[config.mk]
export PLATFORM = asap7
export DESIGN_NAME = io_bridge
export DESIGN_NICKNAME = d
export VERILOG_FILES = /design/src/rtl/io_bridge_pkg.sv /design/src/rtl/io_timer.sv /design/src/rtl/io_bridge.sv
export SDC_FILE = /design/constraint.sdc
export NUM_CORES = 1
export LEC_CHECK = 0
export ABC_AREA = 0
export BUFFER_PORTS_ARGS = -buffer_cell BUFx4_ASAP7_75t_R
export CAP_MARGIN = 15
export CORE_MARGIN = 1
export CORE_UTILIZATION = 45
export CORNER = WC
export DETAILED_ROUTE_END_ITERATION = 10
export PLACE_DENSITY_LB_ADDON = 0.12
export SLEW_MARGIN = 25
export SYNTH_ARGS = -nofsm -noshare
export SYNTH_HDL_FRONTEND = slang
export SYNTH_HIERARCHICAL = 1
export SYNTH_MINIMUM_KEEP_SIZE = 0
export SYNTH_SLANG_ARGS = --single-unit
[constraint.sdc]
# times in ps, capacitances in fF
create_clock -name clk -period 540 [get_ports clk]
set_clock_uncertainty 15 [all_clocks]
set_input_delay 27 -clock clk [delete_from_list [all_inputs] [get_ports clk]]
set_output_delay 27 -clock clk [all_outputs]
set_load 2 [all_outputs]
[src/rtl/io_bridge_pkg.sv]
// rtl/io_bridge_pkg.sv - shared constants and types for the timer I/O bridge
package io_bridge_pkg;

  // Default byte base addresses of the two timers (16-byte aligned windows)
  localparam logic [31:0] T0_BASE_DEF = 32'h0000_7F00;
  localparam logic [31:0] T1_BASE_DEF = 32'h0000_7F10;

  // Register index inside a timer window (byte address bits 3:2)
  localparam logic [1:0] REG_CTRL   = 2'd0;
  localparam logic [1:0] REG_PRESET = 2'd1;
  localparam logic [1:0] REG_COUNT  = 2'd2;

  // CTRL bit positions
  localparam int CTRL_EN      = 0;
  localparam int CTRL_MODE_LO = 1;
  localparam int CTRL_MODE_HI = 2;
  localparam int CTRL_IM      = 3;

  // MODE encoding; every value other than auto-reload behaves as one-shot
  localparam logic [1:0] MODE_AUTO = 2'b01;

  typedef enum logic [1:0] {
    IDLE = 2'd0,
    LOAD = 2'd1,
    CNT  = 2'd2,
    INT  = 2'd3
  } timer_state_t;

  // Window tag of a byte base address: the bits that select a timer
  function automatic logic [27:0] base_tag(input logic [31:0] base);
    return base[31:4];
  endfunction

endpackage

[src/rtl/io_timer.sv]
// rtl/io_timer.sv - one down-counting timer: CTRL/PRESET/COUNT, FSM and irq flag
module io_timer
  import io_bridge_pkg::*;
(
  input  logic        clk,
  input  logic        rst,
  input  logic        we_ctrl,
  input  logic        we_preset,
  input  logic [31:0] wd,
  output logic [3:0]  ctrl,
  output logic [31:0] preset,
  output logic [31:0] count,
  output logic        irq
);

  timer_state_t state;

  logic       en;
  logic [1:0] mode;

  assign en   = ctrl[CTRL_EN];
  assign mode = ctrl[CTRL_MODE_HI:CTRL_MODE_LO];

  // Timer FSM plus CPU register writes; CPU writes are applied last so they win
  always_ff @(posedge clk or negedge rst) begin
    if (!rst) begin
      state  <= IDLE;
      ctrl   <= 4'h0;
      preset <= 32'h0;
      count  <= 32'h0;
      irq    <= 1'b0;
    end else begin
      unique case (state)
        IDLE: begin
          if (en) state <= LOAD;
        end
        LOAD: begin
          count <= preset;
          state <= CNT;
        end
        CNT: begin
          if (!en) begin
            state <= IDLE;
          end else if (count > 32'd1) begin
            count <= count - 32'd1;
          end else begin
            count <= 32'h0;
            irq   <= 1'b1;
            state <= INT;
          end
        end
        INT: begin
          // Auto-reload keeps EN so IDLE relaunches the count next cycle
          if (mode != MODE_AUTO) ctrl[CTRL_EN] <= 1'b0;
          state <= IDLE;
        end
        default: state <= IDLE;
      endcase

      if (we_ctrl)   ctrl   <= wd[3:0];
      if (we_preset) preset <= wd;
      if (we_ctrl || we_preset) irq <= 1'b0;
    end
  end

endmodule

[src/rtl/io_bridge.sv]
// rtl/io_bridge.sv - CPU peripheral bus decode, read mux and interrupt collection for two timers
module io_bridge
  import io_bridge_pkg::*;
#(
  parameter logic [31:0] T0_BASE = T0_BASE_DEF,
  parameter logic [31:0] T1_BASE = T1_BASE_DEF
) (
  input  logic        clk,
  input  logic        rst,
  input  logic [31:2] PrAddr,
  input  logic [31:0] PrWD,
  input  logic        WeCPU,
  output logic [31:0] PrRD,
  output logic [7:2]  HWInt
);

  logic       sel0, sel1;
  logic [1:0] reg_idx;

  logic [3:0]  ctrl0, ctrl1;
  logic [31:0] preset0, preset1;
  logic [31:0] count0, count1;
  logic        irq0, irq1;

  logic we_ctrl0, we_preset0, we_ctrl1, we_preset1;

  // Word address bits 31:4 pick the timer window, bits 3:2 the register
  assign sel0    = (PrAddr[31:4] == base_tag(T0_BASE));
  assign sel1    = (PrAddr[31:4] == base_tag(T1_BASE));
  assign reg_idx = PrAddr[3:2];

  // Only CTRL and PRESET are writable; COUNT and register 3 ignore writes
  assign we_ctrl0   = WeCPU && sel0 && (reg_idx == REG_CTRL);
  assign we_preset0 = WeCPU && sel0 && (reg_idx == REG_PRESET);
  assign we_ctrl1   = WeCPU && sel1 && (reg_idx == REG_CTRL);
  assign we_preset1 = WeCPU && sel1 && (reg_idx == REG_PRESET);

  io_timer u_timer0 (
    .clk       (clk),
    .rst       (rst),
    .we_ctrl   (we_ctrl0),
    .we_preset (we_preset0),
    .wd        (PrWD),
    .ctrl      (ctrl0),
    .preset    (preset0),
    .count     (count0),
    .irq       (irq0)
  );

  io_timer u_timer1 (
    .clk       (clk),
    .rst       (rst),
    .we_ctrl   (we_ctrl1),
    .we_preset (we_preset1),
    .wd        (PrWD),
    .ctrl      (ctrl1),
    .preset    (preset1),
    .count     (count1),
    .irq       (irq1)
  );

  // Zero-latency read mux; anything unmapped reads as zero
  always_comb begin
    PrRD = 32'h0;
    if (sel0) begin
      case (reg_idx)
        REG_CTRL:   PrRD = {28'h0, ctrl0};
        REG_PRESET: PrRD = preset0;
        REG_COUNT:  PrRD = count0;
        default:    PrRD = 32'h0;
      endcase
    end else if (sel1) begin
      case (reg_idx)
        REG_CTRL:   PrRD = {28'h0, ctrl1};
        REG_PRESET: PrRD = preset1;
        REG_COUNT:  PrRD = count1;
        default:    PrRD = 32'h0;
      endcase
    end
  end

  assign HWInt = {4'b0000, ctrl1[CTRL_IM] & irq1, ctrl0[CTRL_IM] & irq0};

endmodule

Word-level counts from Yosys, hierarchy flattened
Index checks and enable logic that the tools add are counted.
{"block": "totals", "elab_cells": 99, "output_inout_bits": 38, "regBits": 142}
{"block": "classes", "add_sub_neg": 2, "n_eq_ne": 20, "reduce_logical": 29, "order_cmp": 2, "n_bitwise": 2, "muxes": 32}
{"operator": "32-bit two-way mux", "count": 6}
{"operator": "32-bit one-hot mux with 3 select lines", "count": 2}
{"operator": "32-bit one-hot mux with 2 select lines", "count": 2}
{"operator": "32-bit by 1-bit > comparator with 1-bit output, second input constant", "count": 2}
{"operator": "32-bit by 1-bit subtractor with 32-bit output, second input constant", "count": 2}
{"operator": "28-bit by 11-bit == test with 1-bit output, second input constant", "count": 2}
{"operator": "2-bit nonzero test", "count": 10}
{"operator": "2-bit one-hot mux with 4 select lines", "count": 2}
{"operator": "1-bit two-way mux", "count": 14}
{"operator": "2-bit two-way mux", "count": 6}
{"operator": "2-bit by 1-bit != test with 1-bit output, second input constant", "count": 6}
{"operator": "2-bit AND reduction", "count": 6}
{"operator": "2-bit == test, second input constant", "count": 5}
{"operator": "2-bit by 1-bit == test with 1-bit output, second input constant", "count": 3}
{"operator": "1-bit logical AND", "count": 6}
{"operator": "2-bit zero test", "count": 3}
{"operator": "3-bit != test, second input constant", "count": 2}
{"operator": "3-bit AND reduction", "count": 2}
{"operator": "2-bit != test, second input constant", "count": 2}
{"operator": "1-bit AND", "count": 2}
{"operator": "1-bit logical OR", "count": 2}

Logic depth before layout (Yosys ltp)
Gate-level depths: netlist of run 1.
{"block": "logic_depth", "word_depth": 6, "depth_mapped": 8}

Modules after synthesis
The synthesis of run 1 kept the hierarchy.
{"module": "io_timer", "instances": 2, "cells_each": 470, "area_per_inst_um2": 61.673}
{"module": "io_bridge", "instances": 1, "cells_each": 172, "area_per_inst_um2": 19.377}

Worst setup path after synthesis of run 1
Ideal clock, no wire load.
{"block": "synth_timing", "path_kind": "input-to-reg", "from": "input port PrAddr[27] in the netlist's numbering", "to": "register u_timer0.preset[10]", "path_stages": 8, "arrival_ps": 459.9, "setup_slack_ps": 53.1, "path_buffers": 2, "path_cell_list": "OR4x1 OR5x1 NOR3x2 AND5x1 BUFx2 BUFx2 NOR2x1 AO21x1"}
{"block": "synth_via", "elab_chain_cells": 3}
{"element": "start: declaration", "line": "io_bridge.sv:10", "text": "input logic [31:2] PrAddr,"}
{"element": "28-bit by 11-bit == test with 1-bit output", "line": "io_bridge.sv:28", "text": "assign sel0 = (PrAddr[31:4] == base_tag(T0_BASE));"}
{"element": "1-bit logical AND (2 in series)", "line": "io_bridge.sv:34", "text": "assign we_preset0 = WeCPU && sel0 && (reg_idx == REG_PRESET);"}
{"element": "net we_preset0", "line": "io_bridge.sv:25", "text": "logic we_ctrl0, we_preset0, we_ctrl1, we_preset1;"}
{"element": "end signal: assignment", "line": "io_timer.sv:61", "text": "if (we_preset) preset <= wd;"}
{"element": "end: declaration", "line": "io_timer.sv:11", "text": "output logic [31:0] preset,"}
The timed path passes the listed nets, and every way through them passes these cells.
A chain may end at the register's enable or synchronous reset.

Worst setup path in the final report of run 1
{"block": "layout_timing", "from": "register u_timer1.count[10]", "to": "output port PrRD[10]"}
{"block": "layout_via", "elab_chain_cells": 3}
{"element": "start: declaration", "line": "io_timer.sv:12", "text": "output logic [31:0] count,"}
{"element": "start signal: assignment", "line": "io_timer.sv:38", "text": "count <= preset;"}
{"element": "start signal: assignment", "line": "io_timer.sv:45", "text": "count <= count - 32'd1;"}
{"element": "32-bit one-hot mux with 3 select lines", "line": "io_bridge.sv:73", "text": "case (reg_idx)"}
{"element": "32-bit two-way mux", "line": "io_bridge.sv:72", "text": "end else if (sel1) begin"}
{"element": "32-bit two-way mux", "line": "io_bridge.sv:65", "text": "if (sel0) begin"}
{"element": "end: declaration", "line": "io_bridge.sv:13", "text": "output logic [31:0] PrRD,"}
No other way between the ends.

==> results.toml, run 1 <==
[critical_path]
worstSetupEndpointType = "primary output"
crit_type = "reg -> out"
cp-start-kind = "flop"
worst-path-stages = 5
critPathBufInv = 3
cp_cell_sequence = "BUFx2 > INVx1 > AO221x1 > AND4x2 > BUFx4"
r2r_setup_slack_ps = 42
arrival_ps = 469
critPathTopFamily = "flip-flops"
crit_required_ps = 498
slowest_delay_ps = 130
cp_max_fo = 7
crit_slowest_cell = "DFFASRHQNx1"
r2r.worst_path.cells = 6

[synth]
synth_area_um2 = 143
ys_seq_area_share_pct = 37.7
yosys_warnings = 34
ys_types = 33
ys_seq_elements = 142
synth_top_area_cell = "DFFASRHQNx1"
synth_area_leaders = "DFFASRHQNx1, AO21x1, AO221x1"
synth_cells = 1112
postSynthAreaPerCell_um2 = 0.128
synth_top_area_share_pct = 37.7

[floorplan]
start_util_pct = 45.8
die_w_um = 19.8
fp-row-count = 65
die_y_um = 19.8
ios = 103
die-area_um2 = 392
core-area_um2 = 312

[placed_design]
gp_congestion = 0.581
dp_cells = 1464
dp_hpwl_um = 2980
portBuffers = 98

[pwr]
powerDensity_nw_per_um2 = 3150
ir_drop_uv = 1810
power_leakage_nw = 2240

[route]
route.detailed.wl_per_inst_um = 2.53
vias = 12900
route.detailed.drc = 0
vias_per_cell = 7.93
wl_m3_um = 2060
routed_wl_um = 4130
initialDrtViolationCount = 425
dr_wl_m4_um = 490
ant_nets = 0
wl_m2_um = 1530
dr.pass1.iters = 4

[clocking]
cts_tree = "done"
cts_made_buffers = 17
clk_path_buf_depth = 2
ctsHtreeMaxLevel = 4
clock_sinks = 142
insertion_delay_ps = 127
cts-root-buf = "BUFx4"
path_clk_slew_ps = 24

[sta]
post-route-period-util_pct = 94.6
fmax_ghz = 1.96
slew_headroom_pct = 40.1
maxSlewViolCount = 0
tns_ps = 0
layout_min_cycle_time_ps = 511
final_hold_viol_count = 0
setup_viol = 0
tightest_slew_ps = 192
rsz0062_at_grt = "no"

[grt]
grt_max_degree = 66
grt_first_pass_wirelength_um = 6210
grt_util_m2_pct = 30.5
grt_overflow = 0
first_global_vias = 11300
grt_usage_pct = 12.7
gr-usage-m3_pct = 26.2
grt.m4_usage_pct = 3.12
grt.busiest_layer = "M2"

[layout]
nFillCells = 1776
seq_area_um2 = 53.8
final_cells = 1630
drive_gt1_share_pct = 33.0
fin_nets = 1553
area_growth_pct = 23.4
multi_input_area_um2 = 74.2
n_antenna_cell = 0

[outcome]
status = "finished, final reports clean"

[min_path]
min_path_cells = 5
min_path_type = "in -> reg"

[run]
max_cap_viol_count = 0
-- cells by family (layout without fill, tap and decap cells) --
logic type | count (synthesis) | in the layout | share of synthesized area (%)
DFF | 142 | 142 | 37.7
other | 3 | 146 | 0.0919
AOI/OAI and AO/OA | 404 | 404 | 30.7
and+or+nand+nor | 310 | 310 | 21.2
buffers and inverters | 253 | 498 | 10.2
-- registers in the layout (all words and copies together) (netlist names) --
signal,flops
u_timer0/ctrl,4
u_timer1/state,2
u_timer1/preset,32
u_timer1/irq,1
u_timer0/count,32
u_timer1/ctrl,4
u_timer0/state,2
u_timer0/irq,1
u_timer0/preset,32
u_timer1/count,32
-- per-stage QoR --
stage	utilization [%]	total power [mW]	cell area (um^2)	hold slack, ps	worst slack, ps
global route	56.5	0.569	176	2.17	19.6
CTS	56.5	0.555	176	4.76	33.0
global placement	51.7	0.311	161	45.8	43.3
finish	56.5	0.555	176	9.34	29.1
floorplan	-	0.284	149	-16.2	53.1
detailed placement	51.7	0.311	161	47.9	39.7
-- Yosys cell counts (all sizes together) --
cell type / count
AO21: 194
INV: 159
DFFASRHQN: 142
BUF: 94
AND4: 89
NOR2: 83
AO221: 66
OA211: 38
AND2: 33
AND3: 32
OAI21: 28
NAND2: 26
OA21: 26
OR3: 24
AND5: 16
AOI21: 16
AO32: 14
AO22: 10
AO222: 8
AOI22: 4
OR4: 3
NAND3: 2
TIEHI: 2
NOR3: 1
OR5: 1
TIELO: 1
-- placed cells by master, fill, tap and decap left out, types with 16 or more instances in the layout --
master,Yosys,routed
NOR2x1,83,83
TIEHIx1,2,142
BUFx2,75,196
OR3x1,24,24
BUFx4,0,98
OA211x2,38,38
DFFASRHQNx1,142,142
AND4x2,34,34
AND3x1,32,32
OAI21x1,28,28
AO21x1,194,194
AND2x2,31,31
AND4x1,55,55
BUFx10,0,19
INVx1,155,155
AO221x1,66,66
AOI21x1,16,16
NAND2x1,26,26
OA21x2,26,26
-- metal layers --
metal | part of all wire [%] | vias up
M3 | 50 | 1042
M2 | 37 | 7211
M1 | - | 4629
M4 | 12 | 43
M6 | 0 | 0
M7 | 0 | -
M5 | 1.3 | 0
-- timing repair --
item	CTS	global route
hold buffers	135	0
endpoints found under the hold margin	146	0
setup buffers	0	0
-- worst reg2reg max path, stage delays in order (launching register included) --
cell and delay [ps]:
DFFASRHQNx1 127, BUFx3 54, OR3x1 50, AND2x2 59, INVx2 77, AO32x1 58
AO21x1 26
-- area by class of cell --
cell class                 count  area share [%]
clock buffer                  23            2.50
clock inverter                 8           0.364
inverter                     159            3.98
multi-input combinational    714            42.1
sequential                   142            30.6
tap                          130            2.15
tie                          146            3.63
timing repair buffer         308            14.7
-- where the power goes --
part	total [mW]	switching, mW	leakage [nW]	internal, mW
combinational	0.101	0.0498	1710	0.0496
sequential	0.217	0.00376	424	0.213
clock	0.237	0.100	99.7	0.136
total	0.555	0.154	2240	0.399
-- final timing paths --
| kind | startpoint | endpoint |
|---|---|---|
| min in group asynchronous | rst | u_timer1/count[27] |
| worst min-delay path | PrWD[5] | u_timer1/preset[5] |
| worst min register to register | u_timer0/preset[31] | u_timer0/count[31] |
| max in group asynchronous | rst | u_timer1/count[1] |
| worst max register to register | u_timer0/state[1] | u_timer0/count[9] |
| worst max-delay path | u_timer1/count[10] | PrRD[10] |
Power figures use the tool's default switching activity.
==> run 2, diff against run 1 <==
--- a/config.mk
+++ b/config.mk
@@ -8,6 +8,7 @@
 export ABC_AREA = 0
 export BUFFER_PORTS_ARGS = -buffer_cell BUFx4_ASAP7_75t_R
 export CAP_MARGIN = 15
+export CORE_ASPECT_RATIO = 1.4
 export CORE_MARGIN = 1
 export CORE_UTILIZATION = 45
 export CORNER = WC
==> results.toml, run 2 (synthesis gave the netlist of run 1 again) <==
[route]
initialDrtViolationCount = 520
ant_nets = 0
vias = 13100
routed_wl_um = 4410
route.detailed.drc = 0
wl_m3_um = 2370
dr.pass1.iters = 4
route.detailed.wl_per_inst_um = 2.67
wl_m2_um = 1460
dr_wl_m4_um = 423
vias_per_cell = 7.91

[grt]
grt_usage_pct = 13.5
grt_max_degree = 67
grt_first_pass_wirelength_um = 6530
grt_overflow = 0
first_global_vias = 11500

[layout]
drive_gt1_share_pct = 33.0
final_area_um2 = 177
final_cells = 1653
layout_common_cells = "AO21x1, BUFx2, INVx1"
area_growth_pct = 24.2
fin_nets = 1551
n_antenna_cell = 0

[clocking]
clock_sinks = 142
ctsHtreeMaxLevel = 4
clk_path_buf_depth = 2
insertion_delay_ps = 129
cts_tree = "done"
cts-root-buf = "BUFx4"
path_clk_slew_ps = 25
cts_made_buffers = 17

[floorplan]
die_w_um = 17.1
fp-row-count = 77
core-area_um2 = 312
die_y_um = 23.1
die-area_um2 = 393
start_util_pct = 45.7
ios = 103

[sta]
post-route-period-util_pct = 93.5
rsz0062_at_grt = "no"
fmax_ghz = 1.98
slew_headroom_pct = 42.0
tightest_slew_ps = 186
maxSlewViolCount = 0
setup_viol = 0
tns_ps = 0
layout_min_cycle_time_ps = 505
final_hold_viol_count = 0

[pwr]
power_leakage_nw = 2240
powerDensity_nw_per_um2 = 3140
ir_drop_uv = 1590
p_total_uw = 557

[placed_design]
gp_congestion = 0.602
dp_hpwl_um = 3130
post_dp_cell_area_um2 = 162
portBuffers = 98
dp_cells = 1481

[outcome]
status = "finished, final reports clean"

[critical_path]
crit_start = "u_timer0/preset[3]"
r2r_setup_slack_ps = 39
worstReg2RegStart = "u_timer0/count[8]"
cp_max_fo = 2
cp-start-kind = "flop"
r2r.worst_path.cells = 6
crit_type = "reg -> out"
arrival_ps = 463
slowest_delay_ps = 102
crit_required_ps = 498
worstSetupEndpointType = "primary output"
crit_slowest_cell = "DFFASRHQNx1"
reg2reg_to = "u_timer0/count[5]"
cp_cell_sequence = "INVx1 > AND2x2 > AO21x1 > AO221x1 > AND4x2 > BUFx4"

[min_path]
hp-start = "PrWD[17]"
min_path_type = "in -> reg"
min_to = "u_timer1/preset[17]"
min_path_cells = 5

[run]
max_cap_viol_count = 0
[run 2: timing repair]
item	4_1_cts	5_1_grt
hold buffers	135	5
hold endpoints to repair	138	5
setup buffers	0	0
[run 2: power by group]
part / leakage (nW) / total [mW] / internal (mW) / switching [mW]
sequential: 424 / 0.217 / 0.213 / 0.00433
combinational: 1720 / 0.104 / 0.0506 / 0.0513
clock: 98.6 / 0.236 / 0.124 / 0.112
total: 2240 / 0.557 / 0.388 / 0.167
[run 2: layout make-up]
class                   instances  area, um^2
flip-flops and latches        142        53.8
inverters                     159        7.01
tie cells                     146        6.39
fillers                      1779         135
clock inverters                13        1.69
clock buffers                  19        3.75
multi-input cells             714        74.2
well taps                     154        4.49
repair buffers                306        26.0
[run 2: worst max-delay path, delay by kind of cell, from the launching register on]
kind,cells,cell delay [ps]
buf+inv,2,73
simple gates,2,93
flops,1,102
compound gates,2,66
[run 2: metal layers]
| layer | GRT usage [%] | share of wire [%] | vias up |
|---|---|---|---|
| M7 | 0 | 0 | - |
| M6 | 0 | 0 | 0 |
| M5 | 4.17 | 3.8 | 0 |
| M4 | 2.28 | 9.6 | 147 |
| M3 | 29.5 | 54 | 1032 |
| M2 | 29.5 | 33 | 7274 |
| M1 | - | - | 4626 |
[run 2: how the worst max path moves through the flow]
stage	end	cells past startpoint
after floorplan	u_timer0/preset[10]	8
after global placement	u_timer1/preset[11]	8
after detailed placement	u_timer1/preset[25]	8
after CTS	PrRD[3]	6
after global routing	PrRD[3]	6
final	PrRD[3]	6
[run 2: per-stage QoR]
stage | setup WS (ps) | utilization [%] | hold slack, ps
final | 34.9 | 56.8 | 8.56
after global routing | 12.5 | 56.8 | 0.198
after detailed placement | 39.4 | 51.8 | 41.0
after CTS | 26.2 | 56.7 | 0.451
after floorplan | 53.1 | - | -16.2
after global placement | 44.7 | 51.8 | 44.3
==> run 3, diff against run 2 <==
--- a/config.mk
+++ b/config.mk
@@ -17,6 +17,4 @@
 export SLEW_MARGIN = 25
 export SYNTH_ARGS = -nofsm -noshare
 export SYNTH_HDL_FRONTEND = slang
-export SYNTH_HIERARCHICAL = 1
-export SYNTH_MINIMUM_KEEP_SIZE = 0
 export SYNTH_SLANG_ARGS = --single-unit
==> constraint.sdc (replaced) <==
# times in ps, capacitances in fF
create_clock -name clk -period 480 [get_ports clk]
set_clock_uncertainty 15 [all_clocks]
set_input_delay 24 -clock clk [delete_from_list [all_inputs] [get_ports clk]]
set_output_delay 24 -clock clk [all_outputs]
set_load 2 [all_outputs]
==> results.toml, run 3 <==
[outcome]
status = "finished with violations"
violations = "setup timing"

[clocking]
cts_made_buffers = 17
clock_sinks = 142
clk_path_buf_depth = 2
insertion_delay_ps = 126
cts_tree = "done"
ctsHtreeMaxLevel = 4
cts-root-buf = "BUFx4"
path_clk_slew_ps = 23

[route]
route.detailed.wl_per_inst_um = 2.42
vias = 12100
route.detailed.drc = 0
dr.pass1.iters = 4
initialDrtViolationCount = 297
ant_nets = 0
routed_wl_um = 3970
vias_per_cell = 7.42

[critical_path]
worstReg2RegStart = "u_timer1.count[1]"
crit_start = "u_timer1.count[1]"
cp-start-kind = "flop"
slowest_delay_ps = 97
r2r_setup_slack_ps = 9
crit_required_ps = 441
arrival_ps = 458
crit_type = "reg -> out"
r2r.worst_path.cells = 7
cp_max_fo = 2
cp_cell_sequence = "BUFx3 > AND2x2 > AO21x1 > OA22x2 > NAND2x1 > OA211x2 > BUFx6f"
crit_slowest_cell = "DFFASRHQNx1"
worstSetupEndpointType = "primary output"

[sta]
maxSlewViolCount = 0
postLayoutSetupSlackWorst_ps = -16.7
tightest_slew_ps = 155
final_hold_viol_count = 0
slew_headroom_pct = 51.5
rsz0062_at_grt = "yes"
whs_ps = 12.3
setup_viol = 4
post-route-period-util_pct = 103
tns_ps = -55.7
fmax_ghz = 2.01
layout_min_cycle_time_ps = 497

[layout]
final_common_cell = "BUFx2"
fin_nets = 1532
drive_gt1_share_pct = 44.7
layout_common_cells = "BUFx2, NAND2x1, DFFASRHQNx1, TIEHIx1, OA21x2"
n_antenna_cell = 0
final_area_um2 = 183
area_growth_pct = 26.2
fin_util_pct = 57.5

[grt]
grt_usage_pct = 11.9
first_global_vias = 10900
gr-usage-m3_pct = 25.2
grt_overflow = 0
grt_util_m2_pct = 27.0
grt_max_degree = 48
grt.m4_usage_pct = 1.63
grt_first_pass_wirelength_um = 5990
grt.busiest_layer = "M2"

[min_path]
hp-start = "PrAddr[5]"
min_path_type = "in -> reg"
min_path_cells = 5

[floorplan]
die_w_um = 17.2
fp-row-count = 78
die_y_um = 23.2
core-area_um2 = 318
die-area_um2 = 399
ios = 103
start_util_pct = 45.6

[synth]
ys_seq_area_share_pct = 37.1
postSynthAreaPerCell_um2 = 0.136
synth_cells = 1064
yosys_warnings = 1
synth_common_cells = "NAND2x1, DFFASRHQNx1, BUFx2"
ys_seq_elements = 142
synth_area_leaders = "DFFASRHQNx1, NAND2x1, OA21x2"
ys_async_sr_fraction_pct = 100
synth_top_area_cell = "DFFASRHQNx1"
synth_top_area_share_pct = 37.1
yosysMostFrequentCell = "NAND2x1"
ys_types = 39
synth_area_um2 = 145
synth_ff_type = "DFFASRHQNx1"

[placed_design]
gp_congestion = 0.602
portBuffers = 98
post_dp_cell_area_um2 = 166
dp_hpwl_um = 2990

[pwr]
powerDensity_nw_per_um2 = 2930
p_total_uw = 536
power_leakage_nw = 2590
ir_drop_uv = 1650

[run]
max_cap_viol_count = 0
## run 3: final timing paths
check | to
worst min register to register | u_timer1.count[31]
min in group asynchronous | u_timer0.preset[14]
worst max register to register | u_timer1.count[20]
worst max-delay path | PrRD[1]
max in group asynchronous | u_timer1.preset[15]
worst min-delay path | u_timer1.ctrl[2]
## run 3: per-stage QoR
step	cells	worst slack [ps]
2_1_floorplan	1208	-4.86
3_3_place_gp	1455	-13.9
3_5_place_dp	1455	-16.8
4_1_cts	1632	-19.8
5_1_grt	1636	-33.6
6_report	1636	-16.7
## run 3: cell type report
type | count | area [um^2]
Fill cell | 1791 | 135
Multi-Input combinational cell | 727 | 78.4
Sequential cell | 142 | 53.8
Timing Repair Buffer | 378 | 32.1
Tie cell | 146 | 6.39
Clock buffer | 30 | 5.28
Tap cell | 156 | 4.55
Inverter | 55 | 2.43
Clock inverter | 2 | 0.146
## run 3: where the power goes
group,switching [mW],internal [mW]
Sequential,0.0000000735,0.191
Combinational,0.0338,0.0296
Clock,0.105,0.174
Total,0.139,0.395
## run 3: what timing repair did
| item | in CTS | in global routing |
|---|---|---|
| setup buffers | 9 | 4 |
| pin swaps | 4 | 2 |
| setup endpoints to repair | 7 | 32 |
| hold buffers | 136 | 0 |
| endpoints found under the hold margin | 180 | 0 |
## run 3: worst max-delay path, delay by kind of cell, from the launching register on
kind | cells | cell delay, ps
AOI/OAI and AO/OA | 3 | 121
DFF | 1 | 97
buffers and inverters | 2 | 67
and+or+nand+nor | 2 | 46
## run 3: cells by family after synthesis
group	count (synthesis)	share of synthesized area (%)
simple gates	347	22.6
compound gates	376	30.6
flops	142	37.1
other cells	2	0.0603
xor+xnor	4	0.442
buf+inv	193	9.20
## run 3: per-layer routing
metal  wire, um  share of wire (%)  up-vias
M2         1410                 36     6797
M4          324                8.2      152
M7            0                  0        -
M6            0                  0        0
M3         2050                 52      706
M5          178                4.5        0
M1            -                  -     4484
